## config.mk

```make
export PLATFORM = ihp-sg13g2
export DESIGN_NAME = morse2ascii
export DESIGN_NICKNAME = d
export VERILOG_FILES = /design/src/rtl/morse_pkg.sv /design/src/rtl/morse2ascii_lut.sv /design/src/rtl/morse2ascii.sv
export SDC_FILE = /design/constraint.sdc
export NUM_CORES = 1
export LEC_CHECK = 0
export BUFFER_PORTS_ARGS = -buffer_cell sg13g2_buf_2
export CORE_MARGIN = 25
export CORE_UTILIZATION = 50
export CTS_CLUSTER_SIZE = 4
export DETAILED_ROUTE_END_ITERATION = 16
export PLACE_DENSITY = 0.68
export SYNTH_ARGS = -nofsm -noshare
export SYNTH_HDL_FRONTEND = slang
export SYNTH_SLANG_ARGS = --single-unit
```

## constraint.sdc

```tcl
create_clock -name clk -period 3.1 [get_ports clk]
set_input_delay 0.155 -clock clk [delete_from_list [all_inputs] [get_ports clk]]
set_output_delay 0.155 -clock clk [all_outputs]
set_load 0.05 [all_outputs]
```

## src/rtl/morse_pkg.sv

```systemverilog
// morse_pkg -- shared constants and FSM state type for the Morse receive path.
// Revision: 1.0
`default_nettype none

package morse_pkg;

  localparam int         UNIT_CHAR_GAP = 2;
  localparam int         UNIT_WORD_GAP = 6;
  localparam logic [7:0] ASCII_SPACE   = 8'h20;
  localparam logic [7:0] ASCII_UNKNOWN = 8'h3F;

  typedef enum logic [1:0] {
    ST_IDLE = 2'd0,
    ST_MARK = 2'd1,
    ST_GAP  = 2'd2,
    ST_WORD = 2'd3
  } state_e;

endpackage

`default_nettype wire

```

## src/rtl/morse2ascii_lut.sv

```systemverilog
// morse2ascii_lut -- element pattern (first element in bit 0, dash = 1) to ASCII.
// Revision: 1.0
`default_nettype none

module morse2ascii_lut
  import morse_pkg::*;
(
  input  logic [2:0] len,
  input  logic [5:0] code,
  output logic [7:0] ascii,
  output logic       hit
);

  always_comb begin
    ascii = ASCII_UNKNOWN;
    hit   = 1'b1;
    case ({len, code})
      {3'd1, 6'b000000}: ascii = "E";
      {3'd1, 6'b000001}: ascii = "T";
      {3'd2, 6'b000010}: ascii = "A";
      {3'd2, 6'b000000}: ascii = "I";
      {3'd2, 6'b000011}: ascii = "M";
      {3'd2, 6'b000001}: ascii = "N";
      {3'd3, 6'b000001}: ascii = "D";
      {3'd3, 6'b000011}: ascii = "G";
      {3'd3, 6'b000101}: ascii = "K";
      {3'd3, 6'b000111}: ascii = "O";
      {3'd3, 6'b000010}: ascii = "R";
      {3'd3, 6'b000000}: ascii = "S";
      {3'd3, 6'b000100}: ascii = "U";
      {3'd3, 6'b000110}: ascii = "W";
      {3'd4, 6'b000001}: ascii = "B";
      {3'd4, 6'b000101}: ascii = "C";
      {3'd4, 6'b000100}: ascii = "F";
      {3'd4, 6'b000000}: ascii = "H";
      {3'd4, 6'b001110}: ascii = "J";
      {3'd4, 6'b000010}: ascii = "L";
      {3'd4, 6'b000110}: ascii = "P";
      {3'd4, 6'b001011}: ascii = "Q";
      {3'd4, 6'b001000}: ascii = "V";
      {3'd4, 6'b001001}: ascii = "X";
      {3'd4, 6'b001101}: ascii = "Y";
      {3'd4, 6'b000011}: ascii = "Z";
      {3'd5, 6'b011111}: ascii = "0";
      {3'd5, 6'b011110}: ascii = "1";
      {3'd5, 6'b011100}: ascii = "2";
      {3'd5, 6'b011000}: ascii = "3";
      {3'd5, 6'b010000}: ascii = "4";
      {3'd5, 6'b000000}: ascii = "5";
      {3'd5, 6'b000001}: ascii = "6";
      {3'd5, 6'b000011}: ascii = "7";
      {3'd5, 6'b000111}: ascii = "8";
      {3'd5, 6'b001111}: ascii = "9";
      default:           hit   = 1'b0;
    endcase
  end

endmodule

`default_nettype wire

```

## src/rtl/morse2ascii.sv

```systemverilog
// morse2ascii -- decodes an on-off-keyed Morse line into ASCII bytes on a valid/ready port.
// Revision: 1.0
`default_nettype none

module morse2ascii
  import morse_pkg::*;
#(
  parameter int PRESCALER = 100000,
  parameter int MAX_ELEM  = 6
) (
  input  logic       clk,
  input  logic       rst,
  input  logic       morse_in,
  output logic [7:0] ascii_out,
  output logic       out_valid,
  input  logic       out_ready,
  output logic       overrun
);

  localparam int            CW       = $clog2(PRESCALER);
  localparam logic [CW-1:0] CYC_HALF = CW'(PRESCALER / 2);
  localparam logic [CW-1:0] CYC_LAST = CW'(PRESCALER - 1);
  localparam logic [2:0]    LEN_MAX  = 3'(MAX_ELEM);
  localparam logic [2:0]    U_CHAR   = 3'(UNIT_CHAR_GAP);
  localparam logic [2:0]    U_WORD   = 3'(UNIT_WORD_GAP);

  logic          sync1_q, s_q;
  logic [CW-1:0] cyc_q, cyc_d;
  logic [2:0]    units_q, units_d;
  state_e        state_q, state_d, prev_q, prev_d;
  logic [5:0]    code_q, code_d;
  logic [2:0]    len_q, len_d;
  logic          err_q, err_d;
  logic [7:0]    ascii_q, ascii_d;
  logic          valid_q, valid_d;
  logic          ovr_q, ovr_d;

  logic          s_edge, s_rise, s_fall;
  logic          emit;
  logic [7:0]    emit_byte;
  logic [7:0]    lut_ascii;
  logic          lut_hit;

  // Edges are taken where s_q is about to change, so the timer reloads on the same clock as s_q.
  assign s_edge = sync1_q ^ s_q;
  assign s_rise = s_edge & sync1_q;
  assign s_fall = s_edge & ~sync1_q;

  morse2ascii_lut u_lut (
    .len   (len_q),
    .code  (code_q),
    .ascii (lut_ascii),
    .hit   (lut_hit)
  );

  always_comb begin
    cyc_d   = cyc_q;
    units_d = units_q;
    if (s_edge) begin
      cyc_d   = CYC_HALF;
      units_d = 3'd0;
    end else if (cyc_q == CYC_LAST) begin
      cyc_d = '0;
      if (units_q != 3'd7) units_d = units_q + 3'd1;
    end else begin
      cyc_d = cyc_q + CW'(1);
    end
  end

  always_comb begin
    state_d   = state_q;
    prev_d    = prev_q;
    code_d    = code_q;
    len_d     = len_q;
    err_d     = err_q;
    emit      = 1'b0;
    emit_byte = ASCII_SPACE;
    case (state_q)
      ST_IDLE: begin
        if (s_rise) begin
          prev_d  = ST_IDLE;
          state_d = ST_MARK;
        end
      end
      ST_MARK: begin
        if (s_fall) begin
          if (units_q == 3'd0) begin
            state_d = prev_q;
          end else begin
            state_d = ST_GAP;
            if (len_q == LEN_MAX) begin
              err_d = 1'b1;
            end else begin
              code_d = code_q | (6'(units_q >= 3'd2) << len_q);
              len_d  = len_q + 3'd1;
            end
          end
        end
      end
      ST_GAP: begin
        if (units_q >= U_CHAR) begin
          emit      = 1'b1;
          emit_byte = (err_q || !lut_hit) ? ASCII_UNKNOWN : lut_ascii;
          code_d    = '0;
          len_d     = '0;
          err_d     = 1'b0;
          prev_d    = ST_WORD;
          state_d   = s_rise ? ST_MARK : ST_WORD;
        end else if (s_rise) begin
          prev_d  = ST_GAP;
          state_d = ST_MARK;
        end
      end
      ST_WORD: begin
        if (units_q >= U_WORD) begin
          emit    = 1'b1;
          prev_d  = ST_IDLE;
          state_d = s_rise ? ST_MARK : ST_IDLE;
        end else if (s_rise) begin
          prev_d  = ST_WORD;
          state_d = ST_MARK;
        end
      end
      default: state_d = ST_IDLE;
    endcase
  end

  always_comb begin
    ascii_d = ascii_q;
    valid_d = valid_q;
    ovr_d   = ovr_q;
    if (emit) begin
      if (!valid_q || out_ready) begin
        ascii_d = emit_byte;
        valid_d = 1'b1;
      end else begin
        ovr_d = 1'b1;
      end
    end else if (valid_q && out_ready) begin
      valid_d = 1'b0;
    end
  end

  // Synchronizer resets high so a line already keyed at release gives no rising edge.
  always_ff @(posedge clk) begin
    if (rst) begin
      sync1_q <= 1'b1;
      s_q     <= 1'b1;
      cyc_q   <= '0;
      units_q <= '0;
      state_q <= ST_IDLE;
      prev_q  <= ST_IDLE;
      code_q  <= '0;
      len_q   <= '0;
      err_q   <= 1'b0;
      ascii_q <= '0;
      valid_q <= 1'b0;
      ovr_q   <= 1'b0;
    end else begin
      sync1_q <= morse_in;
      s_q     <= sync1_q;
      cyc_q   <= cyc_d;
      units_q <= units_d;
      state_q <= state_d;
      prev_q  <= prev_d;
      code_q  <= code_d;
      len_q   <= len_d;
      err_q   <= err_d;
      ascii_q <= ascii_d;
      valid_q <= valid_d;
      ovr_q   <= ovr_d;
    end
  end

  assign ascii_out = ascii_q;
  assign out_valid = valid_q;
  assign overrun   = ovr_q;

endmodule

`default_nettype wire

```

# [After elaboration in Yosys (flattened, before gate mapping)]
# Index checks and enable logic that the tools add are counted.
[totals] output_inout_bits=10 memories=0 ram_bits=0 elab_cells=138 rom_bits=0 register_bits=46 latch_bits=0 input_bits=4
[op_classes] n_addsub=3 mux=42 reduce_logical=20 n_bitwise=6 shift=1 n_lt_le_gt_ge=2 n_mul=0 div=0 n_eq_ne=51
[ops] op="case mux 7 bit (36 select lines)" count=1
[ops] op="equality test 9 bit (second input constant)" count=22
[ops] op="equality test 9 x 8 -> 1 bit (second input constant)" count=12
[ops] op="OR reduction 36 bit" count=1
[ops] op="two-way mux 16 bit" count=2
[ops] op="two-way mux 6 bit" count=4
[ops] op="two-way mux 8 bit" count=3
[ops] op="two-way mux 2 bit" count=11
[ops] op="equality test 9 x 7 -> 1 bit (second input constant)" count=2
[ops] op="adder 17 x 1 -> 17 bit (second input constant)" count=1
[ops] op="equality test 17 bit (second input constant)" count=1
[ops] op="two-way mux 3 bit" count=4
[ops] op="!= test 2 bit (second input constant)" count=6
[ops] op="case mux 6 bit (2 select lines)" count=1
[ops] op="two-way mux 1 bit" count=11
[ops] op="AND reduction 5 bit" count=2
[ops] op="!= test 3 bit (second input constant)" count=3
[ops] op="case mux 2 bit (4 select lines)" count=1
[ops] op="AND reduction 2 bit" count=4
[ops] op="adder 3 x 1 -> 3 bit (second input constant)" count=2
[ops] op="bitwise OR 6 bit" count=1
[ops] op="case mux 2 bit (3 select lines)" count=1
[ops] op="case mux 3 bit (2 select lines)" count=1
[ops] op="<< shifter 1 x 3 -> 6 bit" count=1
[ops] op="20 further kinds" count=27

# [Logic depth before layout (Yosys ltp)]
[logic_depth] ltp_word=8 mapped_depth=8 ltp_nobuf=6

# [Cells and area by module]
# A second synthesis with hierarchy kept.
[hier_totals] hier_cells=367 hier_area_um2=5444.9
[by_module_without_submodules] module="morse2ascii" cells_each=262 seq_area_each_um2=2253.5 area_per_inst_um2=4432.5 instances=1
[by_module_without_submodules] module="morse2ascii_lut" cells_each=105 seq_area_each_um2=0.0 area_per_inst_um2=1012.4 instances=1

# [Least setup slack after synthesis]
# Ideal clock, no wire load.
[synth_path] path_type="register to register" startpoint="reg cyc_q[0]" endpoint="reg cyc_q[15]" path_slack_ns=1.952 setup_time_ns=0.125 arrival_time_ns=1.023 path_stages_with_launch=7 n_path_buf=0 period_less_slack_ns=1.148 required_time_ns=2.975 path_cell_list="dfrbpq_1 -> nand4_1 -> nor4_2 -> nand2_2 -> xor2_1 -> o21ai_1 -> nor2b_1"
[synth_between] elab_chain_cells=3 elab_cells_between_ends=4 cone_classes="add/sub: 1; eq/ne: 1; mux: 2"
[synth_lines] item="start, declared" line="morse2ascii.sv:28" rtl="logic [CW-1:0] cyc_q, cyc_d;"
[synth_lines] item="start signal, assigned" line="morse2ascii.sv:162" rtl="cyc_q <= cyc_d;"
[synth_lines] item="adder 17 x 1 -> 17 bit or equality test 17 bit (tied branches)" line="morse2ascii.sv:66, morse2ascii.sv:62"
[synth_lines] item="two-way mux 16 bit (*)" line="morse2ascii.sv:62" rtl="end else if (cyc_q == CYC_LAST) begin"
[synth_lines] item="two-way mux 16 bit (*)" line="morse2ascii.sv:59" rtl="if (s_edge) begin"
# Every way passes the cells marked *; elsewhere a longest branch is shown, timed or not.
# A chain may end at the register's enable or synchronous reset.

# [Final worst setup path]
[layout_path] startpoint="reg len_q[0]" endpoint="reg ascii_q[1] (netlist: ascii_out[1])"
[layout_between] elab_chain_cells=8 elab_cells_between_ends=44 cone_classes="eq/ne: 36; mux: 5; reduce/logical: 3"
[layout_lines] item="start, declared" line="morse2ascii.sv:32" rtl="logic [2:0] len_q, len_d;"
[layout_lines] item="start signal, assigned" line="morse2ascii.sv:167" rtl="len_q <= len_d;"
[layout_lines] item="equality test 9 x 7 -> 1 bit (tied with other cells)" line="morse2ascii_lut.sv:17" rtl="case ({len, code})"
[layout_lines] item="OR reduction 36 bit (no source line)"
[layout_lines] item="two-way mux 1 bit" line="morse2ascii_lut.sv:17"
[layout_lines] item="zero test 1 bit" line="morse2ascii.sv:103" rtl="emit_byte = (err_q || !lut_hit) ? ASCII_UNKNOWN : lut_ascii;"
[layout_lines] item="logical OR 1 bit" line="morse2ascii.sv:103"
[layout_lines] item="two-way mux 8 bit (*)" line="morse2ascii.sv:103"
[layout_lines] item="two-way mux 8 bit (*)" line="morse2ascii.sv:101" rtl="if (units_q >= U_CHAR) begin"
[layout_lines] item="two-way mux 8 bit (*)" line="morse2ascii.sv:78" rtl="case (state_q)"
[layout_lines] item="end signal, assigned" line="morse2ascii.sv:169" rtl="ascii_q <= ascii_d;"
[layout_lines] item="end, declared" line="morse2ascii.sv:34" rtl="logic [7:0] ascii_q, ascii_d;"
# Marks and branches as above.

==> impl_metrics.tcl <==
set metrics [dict create \
    power_density_nw_per_um2 184 \
    synth-seq-cells 45 \
    cts_buffer_depth 2 \
    cts_made_buffers 9 \
    drv_slew 0 \
    cts_resized 0 \
    num_antenna_cells 0 \
    synth_cell_types 37 \
    r2r_start "len_q[0]$_SDFFE_PP0P_" \
    fanout_violations 0 \
    wire_per_inst_um 20.7 \
    cpPeakStageDelay_ps 240 \
    grt_start_max_net_pins 9 \
    syn_area_um2 5390 \
    fmax_mhz 630 \
    status "finished, final reports clean" \
    layout-drive-gt1-share_pct 8.24 \
    hpwl_um 7020 \
    rrSetupSlack_ps 1510 \
    avgSynthCellArea_um2 15.0 \
    cp_common_cell "buf_1" \
    whs_path_depth 2 \
    cts_tree "built" \
    crit_path_end_kind "flop" \
    drt_first_pass_iters 4 \
    synthFlopType "dfrbpq_1" \
    relSlewSlack_pct 87.7 \
    clk_pin_slew_worst_paths_ps 40 \
    synth_top_area_cell "dfrbpq_1" \
    cts_sinks 45 \
    p_leak_nw 315 \
    initial_core_util_pct 51.1 \
    period_minus_slack_ps 1590 \
    worstMarginPinSlew_ps 309 \
    die_area_um2 23700 \
    die_h_um 154 \
    synth_comb_area_leader "simple AND/OR/NAND/NOR gates" \
    holdPathEnd "out_valid$_SDFFE_PP0P_" \
    hold_viol 0 \
    gr-total-overflow 0 \
    yosys_warnings 1 \
    synth_compound_area_share_pct 12.2 \
    critPathArrivalTime_ps 1670 \
    vias_per_cell 6.09 \
    grt_use_total_pct 5.38 \
    grt_pass1_vias 2536 \
    wl_metal4_um 477 \
    synth.top_cell.area_share_pct 40.9 \
    rsz0062_at_grt "false" \
    drc 0 \
    synthCells 358 \
    ant_nets 0 \
    start_kind "flop" \
    clkPwrFrac_pct 22.0 \
    critPathMaxFanout 8 \
    cp_cell_sequence "buf_1 -> buf_1 -> nand2b_2 -> nor4_2 -> mux2_1 -> a21oi_1 -> and4_1 -> a221oi_1" \
    drt_iter0_drc 209 \
    r2r_cells 8 \
    swShare_pct 14.2 \
    die_w_um 154 \
    required_ps 3180 \
    final_util_pct 55.1 \
    crit_slowest_cell "dfrbpq_1" \
    yosys-top-cells-count "nor2_1 (49), dfrbpq_1 (45), a21oi_1 (27)" \
    intPower_mw 0.914 \
    area_growth_pct 7.78 \
    cts-root-buf "buf_4" \
    via_count 2590 \
    antenna_found_initial 0 \
    fin_setup_tns_ps 0 \
    htreeDepth 3 \
    synthSimpleGateAreaFrac_pct 32.3 \
    yosysSeqAreaShare_pct 40.9 \
    grt_pass1_wl_um 14900 \
    core_um2 10500 \
    skew_ps 4.70 \
    r2r-end "ascii_out[1]$_SDFFE_PP0P_" \
    synth.area.top_cells "dfrbpq_1 (41%), nor2_1 (6.6%), a21oi_1 (4.5%), buf_8 (3.1%), nand2b_1 (3.0%)" \
    muxShareOfSynthArea_pct 2.69 \
    pwr-share-comb_pct 3.0 \
    worstHoldPathType "primary input to flop" \
    synth_most_common_cell "nor2_1" \
    irDropWorstVdd_v 0.00577 \
    cts_setup_buffers 0 \
    worstHoldStart "rst" \
    num_rows 27 \
    setup_viol 0 \
    period_share_pct 51.2 \
    clk_latency_ps 230 \
    io_pins 14 \
    gp_congestion 0.492 \
    p_seq_share_pct 75.0 \
    wl_metal3_um 3740 \
    switching_power_mw 0.152 \
    io_buffers 12 \
    taps 0 \
    drv_cap 0 \
    synthXorXnorAreaFrac_pct 4.85 \
    metal2_length_um 4570 \
    criticalPathCategory "flop to flop" \
    cts_hold_buf 0 \
    drt_wl_total_um 8790 \
    nets 428 \
]
==> sequential cells by signal, indices dropped and copies added (netlist names) <==
signal and cells:
out_valid 1, code_q 6, state_q 2, s_q 1
sync1_q 1, err_q 1, prev_q 2, overrun 1
cyc_q 17, len_q 3, units_q 3, ascii_out 7
==> per-layer routing <==
layer,track usage (%),part of all wire (%)
Metal2,14.2,52
Metal3,8.00,43
Metal5,0,0
Metal4,0.0769,5.4
==> how the worst max path moves through the flow <==
| stage | from | cells past startpoint | endpoint |
|---|---|---|---|
| 2_1_floorplan | cyc_q[0]$_SDFF_PP0_ | 6 | cyc_q[15]$_SDFF_PP0_ |
| 3_3_place_gp | len_q[0]$_SDFFE_PP0P_ | 8 | ascii_out[3]$_SDFFE_PP0P_ |
| 3_5_place_dp | len_q[0]$_SDFFE_PP0P_ | 8 | ascii_out[1]$_SDFFE_PP0P_ |
| 4_1_cts | len_q[0]$_SDFFE_PP0P_ | 8 | ascii_out[1]$_SDFFE_PP0P_ |
| 5_1_grt | len_q[0]$_SDFFE_PP0P_ | 8 | ascii_out[3]$_SDFFE_PP0P_ |
| 6_report | len_q[0]$_SDFFE_PP0P_ | 8 | ascii_out[1]$_SDFFE_PP0P_ |
==> metrics by stage <==
step	hold slack, ps	power [mW]	area [um2]	instances	setup WS, ps
2_1_floorplan	260	0.835	5710	402	1950
3_3_place_gp	276	0.840	5660	413	1590
3_5_place_dp	283	0.841	5660	413	1550
4_1_cts	52.6	1.07	5810	425	1530
5_1_grt	40.3	1.10	5810	425	1370
6_report	65.3	1.07	5810	425	1510
==> area by class of cell <==
class	instances	area, um2
multi-input combinational	278	2800
clock buffer	9	131
sequential	45	2200
inverter	13	70.8
fill	606	4730
timing repair buffer	31	247
tie	46	334
clock inverter	3	16.3
==> power groups by stage <==
stage               Combinational (mW)  Sequential (mW)  Clock [mW]
floorplan                       0.0274            0.807           0
global placement                0.0315            0.809           0
detailed placement              0.0318            0.809           0
CTS                             0.0320            0.799       0.244
global route                    0.0376            0.799       0.268
finish                          0.0323            0.799       0.234
==> kinds of logic (layout without fill, tap and decap cells) <==
logic type	after synthesis	count (layout)
buffers and inverters	33	56
flip-flops	45	45
XOR/XNOR	18	18
AND/OR/NAND/NOR	188	188
multiplexers	8	8
other	2	46
AO/OA/AOI/OAI	64	64
==> cells in the final DEF, fill, tap and decap left out <==
cell type	instances
or2_2	2
nand3_1	17
nand2_2	1
dfrbpq_1	45
nor4_2	5
tiehi	45
nor3_2	1
nand3b_1	5
a21o_1	4
xor2_1	10
nor2_2	1
nand4_1	5
nor4_1	8
xnor2_1	8
nor2b_1	16
a21oi_1	27
o21ai_1	16
nand2_1	22
buf_1	19
tielo	1
and3_1	2
buf_2	12
nor3_1	7
nand2b_1	18
nor2_1	49
a22oi_1	9
or2_1	7
nand2b_2	3
and2_1	14
inv_1	16
or3_1	1
mux2_1	8
a221oi_1	8
and2_2	1
buf_4	9
and4_1	3
==> critical path: cells and delay by family, from the launching register on <==
| family | cells | cell delay (ps) |
|---|---|---|
| AOI/OAI and AO/OA | 2 | 180 |
| buffers and inverters | 2 | 410 |
| DFF | 1 | 240 |
| and+or+nand+nor | 3 | 480 |
| muxes | 1 | 140 |
Power figures use the tool's default switching activity.
